### config.mk
export PLATFORM = ihp-sg13g2
export DESIGN_NAME = local_memory_wishbone_requester_flat
export DESIGN_NICKNAME = d
export VERILOG_FILES = /design/src/rtl/local_memory_wishbone_requester_if.sv /design/src/rtl/local_memory_wishbone_requester.sv /design/src/flat_wrapper.sv
export SDC_FILE = /design/constraint.sdc
export NUM_CORES = 1
export LEC_CHECK = 0
export BUFFER_PORTS_ARGS = -buffer_cell sg13g2_buf_2
export CAP_MARGIN = 40
export CORE_ASPECT_RATIO = 0.5
export CORE_MARGIN = 20
export CORE_UTILIZATION = 30
export CTS_BUF_LIST = sg13g2_buf_8
export DETAILED_ROUTE_END_ITERATION = 10
export GPL_ROUTABILITY_DRIVEN = 0
export GPL_TIMING_DRIVEN = 1
export PLACE_DENSITY = 0.57
export REMOVE_ABC_BUFFERS = 1
export SLEW_MARGIN = 20
export SYNTH_ARGS = -nofsm -noshare
export SYNTH_HDL_FRONTEND = slang
export SYNTH_SLANG_ARGS = --single-unit
### constraint.sdc
create_clock -name clk -period 6.1 [get_ports clk]
set_input_delay 0 -clock clk [delete_from_list [all_inputs] [get_ports clk]]
set_output_delay 0 -clock clk [all_outputs]
set_load 0.05 [all_outputs]
### src/rtl/local_memory_wishbone_requester_if.sv
// Wishbone classic slave lines plus the enable/busy local-memory request port.
interface local_memory_wishbone_requester_if #(
  parameter int ADDRESS_SIZE = 24
);
  logic                    wb_cyc_i;
  logic                    wb_stb_i;
  logic                    wb_we_i;
  logic [3:0]              wb_sel_i;
  logic [31:0]             wb_adr_i;
  logic [31:0]             wb_data_i;
  logic                    wb_ack_o;
  logic                    wb_error_o;
  logic [31:0]             wb_data_o;
  logic [ADDRESS_SIZE-1:0] memAddress;
  logic [3:0]              memByteSelect;
  logic                    memEnable;
  logic                    memWriteEnable;
  logic [31:0]             memDataWrite;
  logic [31:0]             memDataRead;
  logic                    memBusy;

  modport slave (
    input  wb_cyc_i, wb_stb_i, wb_we_i, wb_sel_i, wb_adr_i, wb_data_i,
    output wb_ack_o, wb_error_o, wb_data_o,
    output memAddress, memByteSelect, memEnable, memWriteEnable, memDataWrite,
    input  memDataRead, memBusy
  );

  modport master (
    output wb_cyc_i, wb_stb_i, wb_we_i, wb_sel_i, wb_adr_i, wb_data_i,
    input  wb_ack_o, wb_error_o, wb_data_o,
    input  memAddress, memByteSelect, memEnable, memWriteEnable, memDataWrite,
    output memDataRead, memBusy
  );
endinterface

### src/rtl/local_memory_wishbone_requester.sv
// Wishbone classic slave -> local-memory requester; ack 2 cycles after strobe plus one per
// memBusy cycle; holds the request while memBusy is high, errors the bus after TIMEOUT_CYCLES.
module local_memory_wishbone_requester #(
  parameter int                       ADDRESS_SIZE   = 24,
  parameter logic [31-ADDRESS_SIZE:0] WINDOW_BASE    = '0,
  parameter int                       TIMEOUT_CYCLES = 255
) (
  input logic clk,
  input logic rst,
  local_memory_wishbone_requester_if.slave bus
);
  localparam logic [1:0] IDLE    = 2'd0;
  localparam logic [1:0] REQUEST = 2'd1;
  localparam logic [1:0] RESPOND = 2'd2;
  localparam logic [1:0] ERROR   = 2'd3;

  localparam int            CW   = (TIMEOUT_CYCLES > 0) ? $clog2(TIMEOUT_CYCLES + 1) : 1;
  localparam logic [CW-1:0] LAST = CW'((TIMEOUT_CYCLES > 0) ? TIMEOUT_CYCLES - 1 : 0);

  logic [1:0]              state;
  logic [CW-1:0]           busyCount;
  logic [ADDRESS_SIZE-1:0] addrReg;
  logic [3:0]              selReg;
  logic                    weReg;
  logic [31:0]             wdataReg;
  logic [31:0]             rdataReg;
  logic                    inWindow;

  assign inWindow = (bus.wb_adr_i[31:ADDRESS_SIZE] == WINDOW_BASE);

  always_ff @(posedge clk or posedge rst) begin
    if (rst) begin
      state     <= IDLE;
      busyCount <= '0;
      addrReg   <= '0;
      selReg    <= '0;
      weReg     <= 1'b0;
      wdataReg  <= '0;
      rdataReg  <= '0;
    end else begin
      case (state)
        IDLE: begin
          // Out-of-window strobes are left for the bus decoder to answer.
          if (bus.wb_cyc_i && bus.wb_stb_i && inWindow) begin
            addrReg   <= bus.wb_adr_i[ADDRESS_SIZE-1:0];
            selReg    <= bus.wb_sel_i;
            weReg     <= bus.wb_we_i;
            wdataReg  <= bus.wb_data_i;
            busyCount <= '0;
            state     <= REQUEST;
          end
        end
        REQUEST: begin
          // Abort beats completion: memEnable is already low when cyc drops.
          if (!bus.wb_cyc_i) begin
            state <= IDLE;
          end else if (!bus.memBusy) begin
            rdataReg <= weReg ? 32'h0 : bus.memDataRead;
            state    <= RESPOND;
          end else if ((TIMEOUT_CYCLES != 0) && (busyCount == LAST)) begin
            state <= ERROR;
          end else if (busyCount != {CW{1'b1}}) begin
            busyCount <= busyCount + CW'(1);
          end
        end
        RESPOND: state <= IDLE;
        ERROR:   state <= IDLE;
      endcase
    end
  end

  assign bus.memEnable      = (state == REQUEST) && bus.wb_cyc_i;
  assign bus.memWriteEnable = bus.memEnable && weReg;
  assign bus.memAddress     = addrReg;
  assign bus.memByteSelect  = selReg;
  assign bus.memDataWrite   = wdataReg;

  assign bus.wb_ack_o   = (state == RESPOND);
  assign bus.wb_error_o = (state == ERROR);
  assign bus.wb_data_o  = (state == RESPOND) ? rdataReg : 32'h0;
endmodule

### src/flat_wrapper.sv
// flat-port wrapper written by rule: the top's interface ports become plain ports
module local_memory_wishbone_requester_flat 
#(
  parameter int                       ADDRESS_SIZE   = 24,
  parameter logic [31-ADDRESS_SIZE:0] WINDOW_BASE    = '0,
  parameter int                       TIMEOUT_CYCLES = 255
)
  (clk, rst, bus_wb_cyc_i, bus_wb_stb_i, bus_wb_we_i, bus_wb_sel_i, bus_wb_adr_i, bus_wb_data_i, bus_wb_ack_o, bus_wb_error_o, bus_wb_data_o, bus_memAddress, bus_memByteSelect, bus_memEnable, bus_memWriteEnable, bus_memDataWrite, bus_memDataRead, bus_memBusy);
  local_memory_wishbone_requester_if #(.ADDRESS_SIZE(ADDRESS_SIZE)) bus_i ();
  input logic clk;
  input logic rst;
  input wire logic [$bits(bus_i.wb_cyc_i)-1:0] bus_wb_cyc_i;
  input wire logic [$bits(bus_i.wb_stb_i)-1:0] bus_wb_stb_i;
  input wire logic [$bits(bus_i.wb_we_i)-1:0] bus_wb_we_i;
  input wire logic [$bits(bus_i.wb_sel_i)-1:0] bus_wb_sel_i;
  input wire logic [$bits(bus_i.wb_adr_i)-1:0] bus_wb_adr_i;
  input wire logic [$bits(bus_i.wb_data_i)-1:0] bus_wb_data_i;
  output wire logic [$bits(bus_i.wb_ack_o)-1:0] bus_wb_ack_o;
  output wire logic [$bits(bus_i.wb_error_o)-1:0] bus_wb_error_o;
  output wire logic [$bits(bus_i.wb_data_o)-1:0] bus_wb_data_o;
  output wire logic [$bits(bus_i.memAddress)-1:0] bus_memAddress;
  output wire logic [$bits(bus_i.memByteSelect)-1:0] bus_memByteSelect;
  output wire logic [$bits(bus_i.memEnable)-1:0] bus_memEnable;
  output wire logic [$bits(bus_i.memWriteEnable)-1:0] bus_memWriteEnable;
  output wire logic [$bits(bus_i.memDataWrite)-1:0] bus_memDataWrite;
  input wire logic [$bits(bus_i.memDataRead)-1:0] bus_memDataRead;
  input wire logic [$bits(bus_i.memBusy)-1:0] bus_memBusy;
  assign bus_i.wb_cyc_i = bus_wb_cyc_i;
  assign bus_i.wb_stb_i = bus_wb_stb_i;
  assign bus_i.wb_we_i = bus_wb_we_i;
  assign bus_i.wb_sel_i = bus_wb_sel_i;
  assign bus_i.wb_adr_i = bus_wb_adr_i;
  assign bus_i.wb_data_i = bus_wb_data_i;
  assign bus_wb_ack_o = bus_i.wb_ack_o;
  assign bus_wb_error_o = bus_i.wb_error_o;
  assign bus_wb_data_o = bus_i.wb_data_o;
  assign bus_memAddress = bus_i.memAddress;
  assign bus_memByteSelect = bus_i.memByteSelect;
  assign bus_memEnable = bus_i.memEnable;
  assign bus_memWriteEnable = bus_i.memWriteEnable;
  assign bus_memDataWrite = bus_i.memDataWrite;
  assign bus_i.memDataRead = bus_memDataRead;
  assign bus_i.memBusy = bus_memBusy;
  local_memory_wishbone_requester #(.ADDRESS_SIZE(ADDRESS_SIZE), .WINDOW_BASE(WINDOW_BASE), .TIMEOUT_CYCLES(TIMEOUT_CYCLES)) u_core (.clk(clk), .rst(rst), .bus(bus_i));
endmodule
=== Word level (Yosys, flattened, before mapping) ===
Cells that the tools add are included.

* Add/sub/neg operators: 1
* Eq/ne operators: 11
* Mux-type cells: 13
* Bitwise logic cells: 1
* Reduce and logical (&&, ||, !) cells: 12

{| class="wikitable"
|+ Operators with widths
! kind !! number
|-
| $mux W32 || 2
|-
| $mux W8 || 5
|-
| $pmux W8 S2 || 1
|-
| $add A8 B1 Y8 const B || 1
|-
| $eq A8 B8 Y1 const B || 1
|-
| $logic_not A8 Y1 || 1
|-
| $mux W2 || 4
|-
| $ne A8 B8 Y1 const B || 1
|-
| $ne A2 B2 Y1 const B || 3
|-
| $pmux W2 S3 || 1
|-
| $reduce_and A6 Y1 || 1
|-
| $eq A2 B2 Y1 const B || 2
|-
| $logic_and A1 B1 Y1 || 4
|-
| $ne A2 B1 Y1 const B || 2
|-
| $ne A4 B3 Y1 const B || 1
|-
| $reduce_and A2 Y1 || 2
|-
| $reduce_and A3 Y1 || 1
|-
| $eq A2 B1 Y1 const B || 1
|-
| $logic_not A2 Y1 || 1
|-
| $reduce_bool A2 Y1 || 1
|-
| $reduce_or A2 Y1 || 1
|-
| $not A1 Y1 || 1
|}

* Register bits after elaboration: 103
* Input port bits: 106
* Output and inout port bits: 96
* Logic and storage cells: 45

=== Longest topological paths before layout ===
Gate-level depths: netlist of run 1.

* Word-level depth: 6
* Mapped depth: 7
* Mapped depth without buffers: 5

=== Least setup slack after synthesis of run 1 ===
Ideal clock, no wire load.

* Path type: register to register
* Start point: register u_core.state[0]
* End point: register u_core.rdataReg[0]
* Library setup time: 0.127 ns
* Data arrival time: 0.969 ns
* Required time: 5.973 ns
* Setup slack: 5.004 ns
* Stages on the path, launching flop included: 7
* Buffers on the path: 2
* Period minus slack after synthesis: 1.096 ns
* Cells stage by stage: dfrbpq_1 > nor2b_1 > and2_1 > nand2b_1 > buf_2 > buf_2 > o21ai_1

* Longest elaborated chain between the ends: 2

{| class="wikitable"
|+ Ends and longest elaborated chain
! what !! line !! text
|-
| start, declared || local_memory_wishbone_requester.sv:20 || <nowiki>logic [1:0] state;</nowiki>
|-
| start signal, assigned || local_memory_wishbone_requester.sv:33 || <nowiki>state <= IDLE;</nowiki>
|-
| start signal, assigned || local_memory_wishbone_requester.sv:50 || <nowiki>state <= REQUEST;</nowiki>
|-
| start signal, assigned || local_memory_wishbone_requester.sv:56 || <nowiki>state <= IDLE;</nowiki>
|-
| $eq A2 B1 Y1 || local_memory_wishbone_requester.sv:41 || <nowiki>case (state)</nowiki>
|-
| $reduce_and A3 Y1 (no source line) || n/a ||
|-
| end signal, assigned || local_memory_wishbone_requester.sv:58 || <nowiki>rdataReg <= weReg ? 32'h0 : bus.memDataRead;</nowiki>
|-
| end, declared || local_memory_wishbone_requester.sv:26 || <nowiki>logic [31:0] rdataReg;</nowiki>
|}

No other way between the ends.
A chain may end at the register's enable or synchronous reset.

=== Worst setup path in the final report of run 1 ===
* Start point: register u_core.state[1]
* End point: register u_core.wdataReg[13], in the netlist u_core.bus.memDataWrite[13]

* Longest elaborated chain between the ends: 2

{| class="wikitable"
|+ Ends and longest elaborated chain
! what !! line !! text
|-
| $logic_not A2 Y1 || local_memory_wishbone_requester.sv:41 ||
|-
| $reduce_and A2 Y1 (no source line) || n/a ||
|-
| end signal, assigned || local_memory_wishbone_requester.sv:48 || <nowiki>wdataReg <= bus.wb_data_i;</nowiki>
|-
| end, declared || local_memory_wishbone_requester.sv:25 || <nowiki>logic [31:0] wdataReg;</nowiki>
|}

No other way between the ends.

==> impl_summary.log, run 1 <==
INFO  metric synth_sequential_area_ratio = 0.615
INFO  metric antenna_diode_count = 0
INFO  metric drv_fanout = 1
INFO  metric maxSlewHeadroom = 0.901
INFO  metric syn_avg_cell_area = between 20 and 25 um^2
INFO  metric row_count = 30
INFO  metric cap_violations = 0
INFO  metric grt_remaining_overflow = 0
INFO  metric crit_path_frequent_cell = sg13g2_buf_1
INFO  metric grt_pass1_wl = 29,800 um
INFO  metric drt-initial-drc-count = approximately 150
INFO  metric buffer_ports.inserted = between 200 and 250
INFO  metric p_int = ~1200 uW
INFO  metric clockBufferDepth = 2
INFO  metric hold_slack = approximately 49 ps
INFO  metric layout.nets = about 800
INFO  metric setup_viol_count_final = 0
INFO  metric ys_ff_latch = just over 100
INFO  metric final.setup.tns = 0 ps
INFO  metric design.core.area = roughly 26,000 um^2
INFO  metric netlist-cell-type-count = 27
INFO  metric sinks_on_clock_net = roughly 100
INFO  metric final_core_utilization = 0.450
INFO  metric max_freq = approximately 590 MHz
INFO  metric yosys_top_cell_by_area = sg13g2_dfrbpq_1
INFO  metric grt_start_max_net_pins = 17
INFO  metric path_cells = or2_1 > nor4_2 > and2_1 > buf_1 > buf_1 > buf_1 > mux2_1
INFO  metric grt_antenna_before_repair = 0
INFO  metric vdd.ir_drop.worst = 1.72 mV
INFO  metric post-route-period-util = 0.277
INFO  metric grt_pass1_vias = between 3,000 and 4,000
INFO  metric sw_frac_of_total = 0.156
INFO  metric clock_latency = 230 ps
INFO  metric route.vias.total = between 3,000 and 4,000
INFO  metric violations = fanout limit
INFO  metric timing.final.hold_violations = 0
INFO  metric post-synth-top-area-fraction = 0.615
INFO  metric leakage_power_summed_over_all_cells = between 1 and 1.5 uW
INFO  metric drtPass1Iterations = 4
INFO  metric area_delta_synth_final = 45.1%
INFO  metric fp.dieH = 157 um
INFO  metric final_common_cell = sg13g2_buf_2
INFO  metric synth-warning-count = 1
INFO  metric clkTransAtPathRegs = 30 ps
INFO  metric hpwl = 15,500 um
INFO  metric tritoncts_clock_tree = built
INFO  metric dieArea = about 43,000 um^2
INFO  metric hold_path_class = in2reg
INFO  metric crit_slowest_cell = sg13g2_buf_1
INFO  metric mostFrequentLayoutCells = 201 x sg13g2_buf_2, 103 x sg13g2_dfrbpq_1, 94 x sg13g2_dlygate4sd3_1
INFO  metric synth.area.top_cells = sg13g2_dfrbpq_1 62%, sg13g2_mux2_1 14%, sg13g2_o21ai_1 5.0%
INFO  metric min_period = 1690 ps
INFO  metric status = finished, violations left
INFO  metric net-switching-power = around 220 uW
INFO  metric fin_skew = roughly 3.2 ps
INFO  metric worstPathMaxFanout = 8
INFO  metric path_class = reg2reg
INFO  metric well_tap_count = 0
INFO  metric viasPerCell = 5.29
INFO  metric wl_per_cell = ~28 um
INFO  metric post-cts-setup-buffers = 0
INFO  metric cellPowerDensity = between 100 and 150 nW/um^2
INFO  metric gate_count_post_synth = approximately 370
INFO  metric cts_made_buffers = 17
INFO  metric clock_power_share = 0.266
INFO  metric timing.critical_path.required = a little over 6000 ps
INFO  metric die-width = approximately 270 um
INFO  metric worst-slew-pin-transition = 247 ps
INFO  metric groute.usage.overall = 0.0618
INFO  metric p_seq_frac = 0.655
INFO  metric slowest_delay = about 260 ps
INFO  metric unrepaired_setup_endpoints_after_global_routing = no
INFO  metric netlist_area = 8200 um^2
INFO  metric antenna_left = 0
INFO  metric htreeDepth = 4
INFO  metric root_buffer = sg13g2_buf_8
INFO  metric design.portCount = a little over 200
INFO  metric timing.critical_path.from_type = flop
INFO  metric detail_route.wirelength = just over 20,000 um
INFO  metric slew_viol_final = 0
INFO  metric timing.critical_path.to_type = flop
INFO  metric start_util = 0.310
INFO  metric critical_path_arrival = 1790 ps
INFO  metric route.detailed.drc = 0
INFO  metric fraction_of_power_consumed_by_combinational_cells = 0.079
INFO  metric drive_above_1_share = 0.314
synth_stat cells:
cell type and count:
sg13g2_nor2_1 4, sg13g2_buf_2 7, sg13g2_nand3_1 1, sg13g2_a22oi_1 1, sg13g2_and3_2 2, sg13g2_and2_2 1
sg13g2_dfrbpq_1 103, sg13g2_nand2b_1 37, sg13g2_mux2_1 62, sg13g2_and2_1 37, sg13g2_nand3b_1 1, sg13g2_a21oi_1 3
sg13g2_or2_1 3, sg13g2_buf_4 1, sg13g2_inv_1 3, sg13g2_nand2_1 35, sg13g2_nand4_1 1, sg13g2_nor2b_1 2
sg13g2_nor4_1 1, sg13g2_nor4_2 1, sg13g2_and3_1 1, sg13g2_buf_8 1, sg13g2_a21oi_2 1, sg13g2_buf_16 6
sg13g2_and4_1 1, sg13g2_buf_1 7, sg13g2_o21ai_1 45
power by group through the flow:
stage	logic, uW	clock network [uW]	registers (uW)
final	113	379	935
after floorplan	18.9	0	964
after global routing	120	411	935
after CTS	113	388	934
after detailed placement	75.1	0	944
after global placement	74.9	0	944
state kept, by name, summed over array words and instances (netlist names):
| name | count |
|---|---|
| u_core.bus.memDataWrite | 32 |
| u_core.rdataReg | 32 |
| u_core.bus.memAddress | 24 |
| u_core.busyCount | 8 |
| u_core.bus.memByteSelect | 4 |
| u_core.state | 2 |
| u_core.weReg | 1 |
cell families (layout without fill, tap and decap cells):
family | count (synthesis) | count (layout) | share of synthesized area
AND/OR/NAND/NOR | 128 | 128 | 0.138
multiplexers | 62 | 62 | 0.137
flip-flops | 103 | 103 | 0.615
AO/OA/AOI/OAI | 50 | 50 | 0.0562
buffers and inverters | 25 | 367 | 0.0538
layer usage:
layer / GRT usage / wire length, um / vias to the layer above
Metal5: 0 / 0 / -
Metal4: 0.00365 / 463 / 0
Metal3: 0.0727 / 6200 / 55
Metal2: 0.187 / 13600 / 1704
Metal1: - / - / 2000
final cells by class:
class                   count  area, um^2
fillers                  1509       14600
clock inverters             9        49.0
repair buffers            338        3670
inverters                   3        16.3
flip-flops and latches    103        5050
clock buffers              17         401
multi-input cells         240        2710
worst paths after layout:
kind / from / depth (start not counted) / to / slack, ps
setup / recovery: u_core.state[1] / 7 / u_core.bus.memDataWrite[13] / 4410
hold / removal: bus_wb_cyc_i / 3 / u_core.state[1] / 50
setup reg to reg: u_core.state[1] / 7 / u_core.bus.memDataWrite[13] / 4410
hold reg to reg: u_core.rdataReg[8] / 2 / u_core.rdataReg[8] / 280
max in group asynchronous: rst / 6 / u_core.rdataReg[0] / 4960
min in group asynchronous: rst / 2 / u_core.bus.memDataWrite[6] / 110
through the flow:
stage / cell area, um^2 / total power, uW / instances / setup WS, ps
after detailed placement: 9910 / 1020 / 590 / 4410
after global routing: 11900 / 1470 / 710 / 4270
after floorplan: 7780 / 983 / 346 / 4120
after CTS: 11900 / 1440 / 710 / 4390
final: 11900 / 1430 / 710 / 4410
after global placement: 9910 / 1020 / 590 / 4450
worst max-delay path, delay by kind of cell (launching register included):
family	cells	cell delay [ps]
buf+inv	3	670
simple gates	3	480
mux	1	210
flops	1	200
what timing repair did:
item / CTS / global route
hold endpoints to repair: 94 / 0
endpoints found under the setup margin: 0 / 0
resized for setup: 0 / 0
hold buffers: 94 / 0
Power figures use the tool's default switching activity.
==> run 2: changes to the inputs <==
--- a/config.mk
+++ b/config.mk
@@ -5,6 +5,7 @@
 export SDC_FILE = /design/constraint.sdc
 export NUM_CORES = 1
 export LEC_CHECK = 0
+export ABC_AREA = 1
 export BUFFER_PORTS_ARGS = -buffer_cell sg13g2_buf_2
 export CAP_MARGIN = 40
 export CORE_ASPECT_RATIO = 0.5
@@ -14,7 +15,7 @@
 export DETAILED_ROUTE_END_ITERATION = 10
 export GPL_ROUTABILITY_DRIVEN = 0
 export GPL_TIMING_DRIVEN = 1
-export PLACE_DENSITY = 0.57
+export PLACE_DENSITY = 0.58
 export REMOVE_ABC_BUFFERS = 1
 export SLEW_MARGIN = 20
 export SYNTH_ARGS = -nofsm -noshare
==> constraint.sdc (replaced) <==
create_clock -name clk -period 1.43 [get_ports clk]
set_input_delay 0 -clock clk [delete_from_list [all_inputs] [get_ports clk]]
set_output_delay 0 -clock clk [all_outputs]
set_load 0.05 [all_outputs]
==> impl_summary.log, run 2 <==
INFO  metric status = finished, violations left
INFO  metric violations = fanout limit
INFO  metric path_class = reg2reg
INFO  metric path_cells = inv_4 > nor2_2 > nand2_2 > nor2_1 > buf_1 > buf_1 > buf_1 > o21ai_1
INFO  metric final_area = 12,400 um^2
INFO  metric commonest_register_cell_after_synthesis = sg13g2_dfrbpq_1
INFO  metric wl_per_cell = 24.3 um
INFO  metric grt_remaining_overflow = 0
INFO  metric p_int = roughly 5600 uW
INFO  metric finish.cell_count_without_fillers = between 800 and 900
INFO  metric mostFrequentLayoutCells = 203 x sg13g2_buf_2, 113 x sg13g2_inv_1, 103 x sg13g2_dfrbpq_1
INFO  metric min_period = 1270 ps
INFO  metric yosys_top_cell_by_area = sg13g2_dfrbpq_1
INFO  metric ff2ff_path_depth = 8
INFO  metric drive_above_1_share = 0.254
INFO  metric fp.dieH = ~160 um
INFO  metric crit_slowest_cell = sg13g2_dfrbpq_1
INFO  metric grt_start_max_net_pins = 17
INFO  metric synth.top_cells.by_count = 104 x sg13g2_inv_1, 103 x sg13g2_dfrbpq_1, 94 x sg13g2_o21ai_1
INFO  metric crit_path_frequent_cell = sg13g2_buf_1
INFO  metric max_freq = just under 800 MHz
INFO  metric post-route-period-util = 0.890
INFO  metric filler_cell_count = about 1,600
INFO  metric clock_latency = ~230 ps
INFO  metric synth.area.top_cells = sg13g2_dfrbpq_1 60%, sg13g2_o21ai_1 10%, sg13g2_nand2_1 7.9%
INFO  metric clkTransAtPathRegs = approximately 30 ps
INFO  metric unrepaired_setup_endpoints_after_global_routing = no
INFO  metric netlist_area = around 8400 um^2
INFO  metric drt-initial-drc-count = between 150 and 200
INFO  metric leakage_power_summed_over_all_cells = a little under 1 uW
INFO  metric timing.critical_path.required = 1540 ps
INFO  metric hold_path_class = in2reg
INFO  metric fraction_of_power_consumed_by_combinational_cells = 0.114
INFO  metric fin_skew = between 4 and 5 ps
INFO  metric dpl_cell_area = ~10,000 um^2
INFO  metric netlist-cell-type-count = 19
INFO  metric area_delta_synth_final = 47.7%
INFO  metric timing.critical_path.to_type = flop
INFO  metric timing.final.hold_violations = 0
INFO  metric final_core_utilization = 0.464
INFO  metric cap_violations = 0
INFO  metric synth_sequential_area_ratio = 0.600
INFO  metric clockBufferDepth = 2
INFO  metric route.detailed.drc = 0
INFO  metric placedCellCount = approximately 800
INFO  metric p_seq_frac = 0.648
INFO  metric drv_fanout = 1
INFO  metric net-switching-power = between 1000 and 1500 uW
INFO  metric design.portCount = just over 200
INFO  metric dieArea = 43,800 um^2
INFO  metric grt_pass1_wl = roughly 33,000 um
INFO  metric root_buffer = sg13g2_buf_8
INFO  metric antenna_left = 0
INFO  metric cts_made_buffers = 17
INFO  metric htreeDepth = 4
INFO  metric post-cts-setup-buffers = 0
INFO  metric detailed_routing_wirelength_on_metal2 = 14,100 um
INFO  metric tritoncts_clock_tree = built
INFO  metric worstPathMaxFanout = 8
INFO  metric sinks_on_clock_net = 103
INFO  metric row_count = 30
INFO  metric well_tap_count = 0
INFO  metric drtPass1Iterations = 4
INFO  metric buffer_ports.inserted = roughly 200
INFO  metric yosys.cell_count.top_type = sg13g2_inv_1
INFO  metric viasPerCell = between 5 and 6
INFO  metric hold_path_depth = 4
INFO  metric antenna_diode_count = 0
INFO  metric slew_viol_final = 0
INFO  metric grt_pass1_vias = 4,640
INFO  metric synth-warning-count = 1
INFO  metric setup_viol_count_final = 0
INFO  metric routed-wl-metal3 = 6920 um
INFO  metric worst_r2r_endpoint = u_core.rdataReg[12]
INFO  metric cellPowerDensity = between 500 and 600 nW/um^2
INFO  metric reg2reg_setup_slack = ~160 ps
INFO  metric hpwl = about 17,000 um
INFO  metric groute.usage.overall = 0.0649
INFO  metric timing.critical_path.from_type = flop
INFO  metric post_cts.resized_instances = 0
INFO  metric detail_route.wirelength = around 22,000 um
INFO  metric final.setup.tns = 0 ps
INFO  metric design.core.area = roughly 27,000 um^2
INFO  metric final_common_cell = sg13g2_buf_2
INFO  metric sw_frac_of_total = 0.174
INFO  metric grt_antenna_before_repair = 0
INFO  metric vdd.ir_drop.worst = about 6.4 mV
INFO  metric whs_endpoint = u_core.state[0]
INFO  metric maxSlewHeadroom = 0.906
INFO  metric clock_power_share = 0.238
INFO  metric detailroute.wirelength.metal4 = 756 um
INFO  metric start_util = 0.314
INFO  metric layout.nets = approximately 1,000
INFO  metric slowest_delay = approximately 220 ps
INFO  metric min_from = bus_memBusy
INFO  metric cts_hold_buf = 94
INFO  metric worst-slew-pin-transition = between 200 and 250 ps
INFO  metric syn_avg_cell_area = approximately 16 um^2
INFO  metric gate_count_post_synth = 532
INFO  metric ys_ff_latch = a little over 100
INFO  metric post-synth-top-area-fraction = 0.600
INFO  metric route.vias.total = approximately 4,600
INFO  metric hold_slack = 58.0 ps
INFO  metric reg2reg_from = u_core.state[0]
INFO  metric die-width = between 200 and 300 um
INFO  metric critical_path_arrival = 1380 ps
[run 2: cell types whose count changed after synthesis, moves of 10 or more]
cell / before / now
sg13g2_and2_1: 37 / 2
sg13g2_buf_4: 1 / 11
sg13g2_inv_1: 3 / 104
sg13g2_mux2_1: 62 / 0
sg13g2_nand2_1: 35 / 92
sg13g2_nand2b_1: 37 / 1
sg13g2_nand3_1: 1 / 44
sg13g2_nor2_1: 4 / 48
sg13g2_o21ai_1: 45 / 94
[run 2: per-layer routing]
layer   GRT usage  part of all wire
Metal2      0.196              0.65
Metal3     0.0781              0.32
Metal4    0.00123             0.035
Metal5          0                 0
[run 2: worst max-delay path by stage]
stage / start / end / slack, ps / cells after the start
finish: u_core.state[0] / u_core.rdataReg[12] / 160 / 8
global route: u_core.state[0] / u_core.rdataReg[12] / 30 / 8
CTS: u_core.state[0] / bus_wb_data_o[31] / 130 / 6
detailed placement: u_core.state[0] / u_core.rdataReg[12] / 160 / 8
global placement: u_core.state[0] / u_core.rdataReg[12] / 210 / 8
floorplan: u_core.state[0] / u_core.bus.memAddress[0] / -1900 / 3
[run 2: area by class of cell]
cell class                 count  area, um^2  share of cell area
sequential                   103        5050               0.406
timing repair buffer         368        3900               0.314
multi-input combinational    296        2450               0.197
inverter                     105         577              0.0465
clock buffer                  17         401              0.0323
clock inverter                 9        49.0             0.00395
[run 2: stage by stage]
step                      power (uW)  setup slack [ps]
after floorplan                 4800             -1900
after global placement          5030               210
after detailed placement        5050               164
after CTS                       6840               129
after global routing            7030              33.1
final                           6770               157
[run 2: kinds of logic after synthesis]
family,share of synthesized area
AND/OR/NAND/NOR,0.186
buffers and inverters,0.109
flip-flops,0.600
AO/OA/AOI/OAI,0.105
[run 2: critical path: cells and delay by family (launching register included)]
kind            cells  cell delay (ps)
simple gates        3              360
buf+inv             4              520
compound gates      1               60
flops               1              220
[run 2: power by group through the flow]
stage	registers, uW	clock network [uW]	logic, uW
floorplan	4500	0	299
global placement	4430	0	607
detailed placement	4430	0	614
CTS	4390	1670	778
global route	4410	1760	856
finish	4390	1610	771
==> run 3: changes to the inputs <==
--- a/config.mk
+++ b/config.mk
@@ -11,7 +11,7 @@
 export CORE_ASPECT_RATIO = 0.5
 export CORE_MARGIN = 20
 export CORE_UTILIZATION = 30
-export CTS_BUF_LIST = sg13g2_buf_8
+export CTS_BUF_LIST = sg13g2_buf_4 sg13g2_buf_8 sg13g2_buf_16
 export DETAILED_ROUTE_END_ITERATION = 10
 export GPL_ROUTABILITY_DRIVEN = 0
 export GPL_TIMING_DRIVEN = 1
==> impl_summary.log, run 3 (synthesis gave the netlist of run 2 again) <==
INFO  metric unrepaired_setup_endpoints_after_global_routing = yes
INFO  metric p_seq_frac = 0.568
INFO  metric buffer_ports.inserted = 201
INFO  metric ff2ff_path_depth = 8
INFO  metric start_util = 0.314
INFO  metric dieArea = 43,800 um^2
INFO  metric min_period = roughly 1400 ps
INFO  metric vdd.ir_drop.worst = roughly 9.8 mV
INFO  metric timing.critical_path.required = roughly 1600 ps
INFO  metric drtPass1Iterations = 5
INFO  metric setup_viol_count_final = 0
INFO  metric timing.critical_path.to_type = flop
INFO  metric route.detailed.drc = 0
INFO  metric row_count = 30
INFO  metric hold_path_class = in2async
INFO  metric violations = fanout limit
INFO  metric layout.nets = approximately 1,000
INFO  metric groute.usage.overall = 0.0651
INFO  metric clkTransAtPathRegs = about 30 ps
INFO  metric post-route-period-util = 0.956
INFO  metric timing.critical_path.from_type = flop
INFO  metric status = finished, violations left
INFO  metric route.vias.total = 4,585
INFO  metric max_freq = 731 MHz
INFO  metric placedCellCount = around 800
INFO  metric die-width = 277 um
INFO  metric timing.final.hold_violations = 0
INFO  metric grt_pass1_wl = ~33,000 um
INFO  metric mostFrequentLayoutCells = 205 x sg13g2_buf_2, 113 x sg13g2_inv_1, 103 x sg13g2_dfrbpq_1
INFO  metric detail_route.wirelength = between 20,000 and 25,000 um
INFO  metric finish.cell_count_without_fillers = slightly above 900
INFO  metric area_delta_synth_final = 52.8%
INFO  metric antenna_left = 0
INFO  metric antenna_diode_count = 0
INFO  metric cts_made_buffers = 17
INFO  metric worstPathMaxFanout = 6
INFO  metric final_area = ~13,000 um^2
INFO  metric clock_power_share = 0.331
INFO  metric fp.dieH = 158 um
INFO  metric maxSlewHeadroom = 0.906
INFO  metric root_buffer = sg13g2_buf_8
INFO  metric path_class = reg2reg
INFO  metric finalPower = slightly below 8000 uW
INFO  metric reg2reg_from = u_core.busyCount[3]
INFO  metric grt_antenna_before_repair = 0
INFO  metric reg2reg_setup_slack = around 63 ps
INFO  metric final_core_utilization = 0.480
INFO  metric htreeDepth = 4
INFO  metric slew_viol_final = 0
INFO  metric sinks_on_clock_net = ~100
INFO  metric dpl_cell_area = between 10,000 and 15,000 um^2
INFO  metric net-switching-power = approximately 1300 uW
INFO  metric worst-slew-pin-transition = between 200 and 250 ps
INFO  metric clockBufferDepth = 2
INFO  metric grt_start_max_net_pins = 17
INFO  metric critical_path_arrival = roughly 1600 ps
INFO  metric leakage_power_summed_over_all_cells = just under 1 uW
INFO  metric fraction_of_power_consumed_by_combinational_cells = 0.101
INFO  metric well_tap_count = 0
INFO  metric drive_above_1_share = 0.254
INFO  metric final.setup.tns = 0 ps
INFO  metric wl_per_cell = roughly 24 um
INFO  metric design.core.area = between 20,000 and 30,000 um^2
INFO  metric p_int = roughly 6400 uW
INFO  metric viasPerCell = approximately 5.1
INFO  metric fin_skew = ~4.4 ps
INFO  metric grt_remaining_overflow = 0
INFO  metric cap_violations = 0
INFO  metric clock_latency = around 300 ps
INFO  metric tritoncts_clock_tree = built
INFO  metric worst_r2r_endpoint = u_core.state[1]
INFO  metric design.portCount = 202
INFO  metric hpwl = roughly 17,000 um
INFO  metric drv_fanout = 1
INFO  metric sw_frac_of_total = 0.171
INFO  metric drt-initial-drc-count = 165
INFO  metric grt_pass1_vias = 4,660
INFO  metric final_common_cell = sg13g2_buf_2
INFO  metric cellPowerDensity = 602 nW/um^2
[run 3: worst max-delay path by stage]
stage / from / endpoint / slack, ps / cells past startpoint
after floorplan: u_core.state[0] / u_core.bus.memAddress[0] / -1900 / 3
after global placement: u_core.state[0] / u_core.rdataReg[12] / 210 / 8
after detailed placement: u_core.state[0] / u_core.rdataReg[12] / 160 / 8
after CTS: u_core.state[0] / u_core.state[1] / 8 / 9
after global routing: u_core.state[0] / u_core.state[1] / -30 / 9
final: u_core.busyCount[3] / u_core.state[1] / 60 / 8
[run 3: critical path, stage by stage (launching register included)]
cell,delay (ps)
sg13g2_dfrbpq_1,230
sg13g2_nand2_1,90
sg13g2_nor2_1,130
sg13g2_nand2b_1,90
sg13g2_nand2_2,70
sg13g2_buf_2,120
sg13g2_nand2_1,60
sg13g2_nor3_1,90
sg13g2_dlygate4sd3_1,390
[run 3: routing by layer]
metal | vias up | global-route usage | routed length [um]
Metal1 | 2465 | - | -
Metal2 | 2025 | 0.195 | 14400
Metal3 | 93 | 0.0786 | 6970
Metal4 | 2 | 0.00298 | 669
Metal5 | - | 0 | 9
[run 3: layout make-up]
class / count / area, um^2
clock inverters: 9 / 49.0
clock buffers: 17 / 749
multi-input cells: 296 / 2450
repair buffers: 375 / 3980
inverters: 105 / 577
fillers: 1578 / 13900
flip-flops and latches: 103 / 5050
[run 3: what timing repair did]
item / in CTS / in global routing
gates resized for setup: 0 / 2
setup buffers: 0 / 4
hold buffers: 97 / 0
endpoints found under the setup margin: 0 / 4
endpoints found under the hold margin: 95 / 0
[run 3: through the flow]
stage | hold slack, ps | setup slack (ps)
3_3_place_gp | 173 | 210
4_1_cts | 137 | 8.43
3_5_place_dp | 175 | 164
2_1_floorplan | 103 | -1900
6_report | 133 | 62.9
5_1_grt | 172 | -29.8
[run 3: power by group through the flow]
stage,Combinational (uW),Sequential (uW),Clock (uW)
floorplan,299,4500,0
global placement,607,4430,0
detailed placement,614,4430,0
CTS,783,4400,2620
global route,866,4410,2720
finish,782,4390,2560
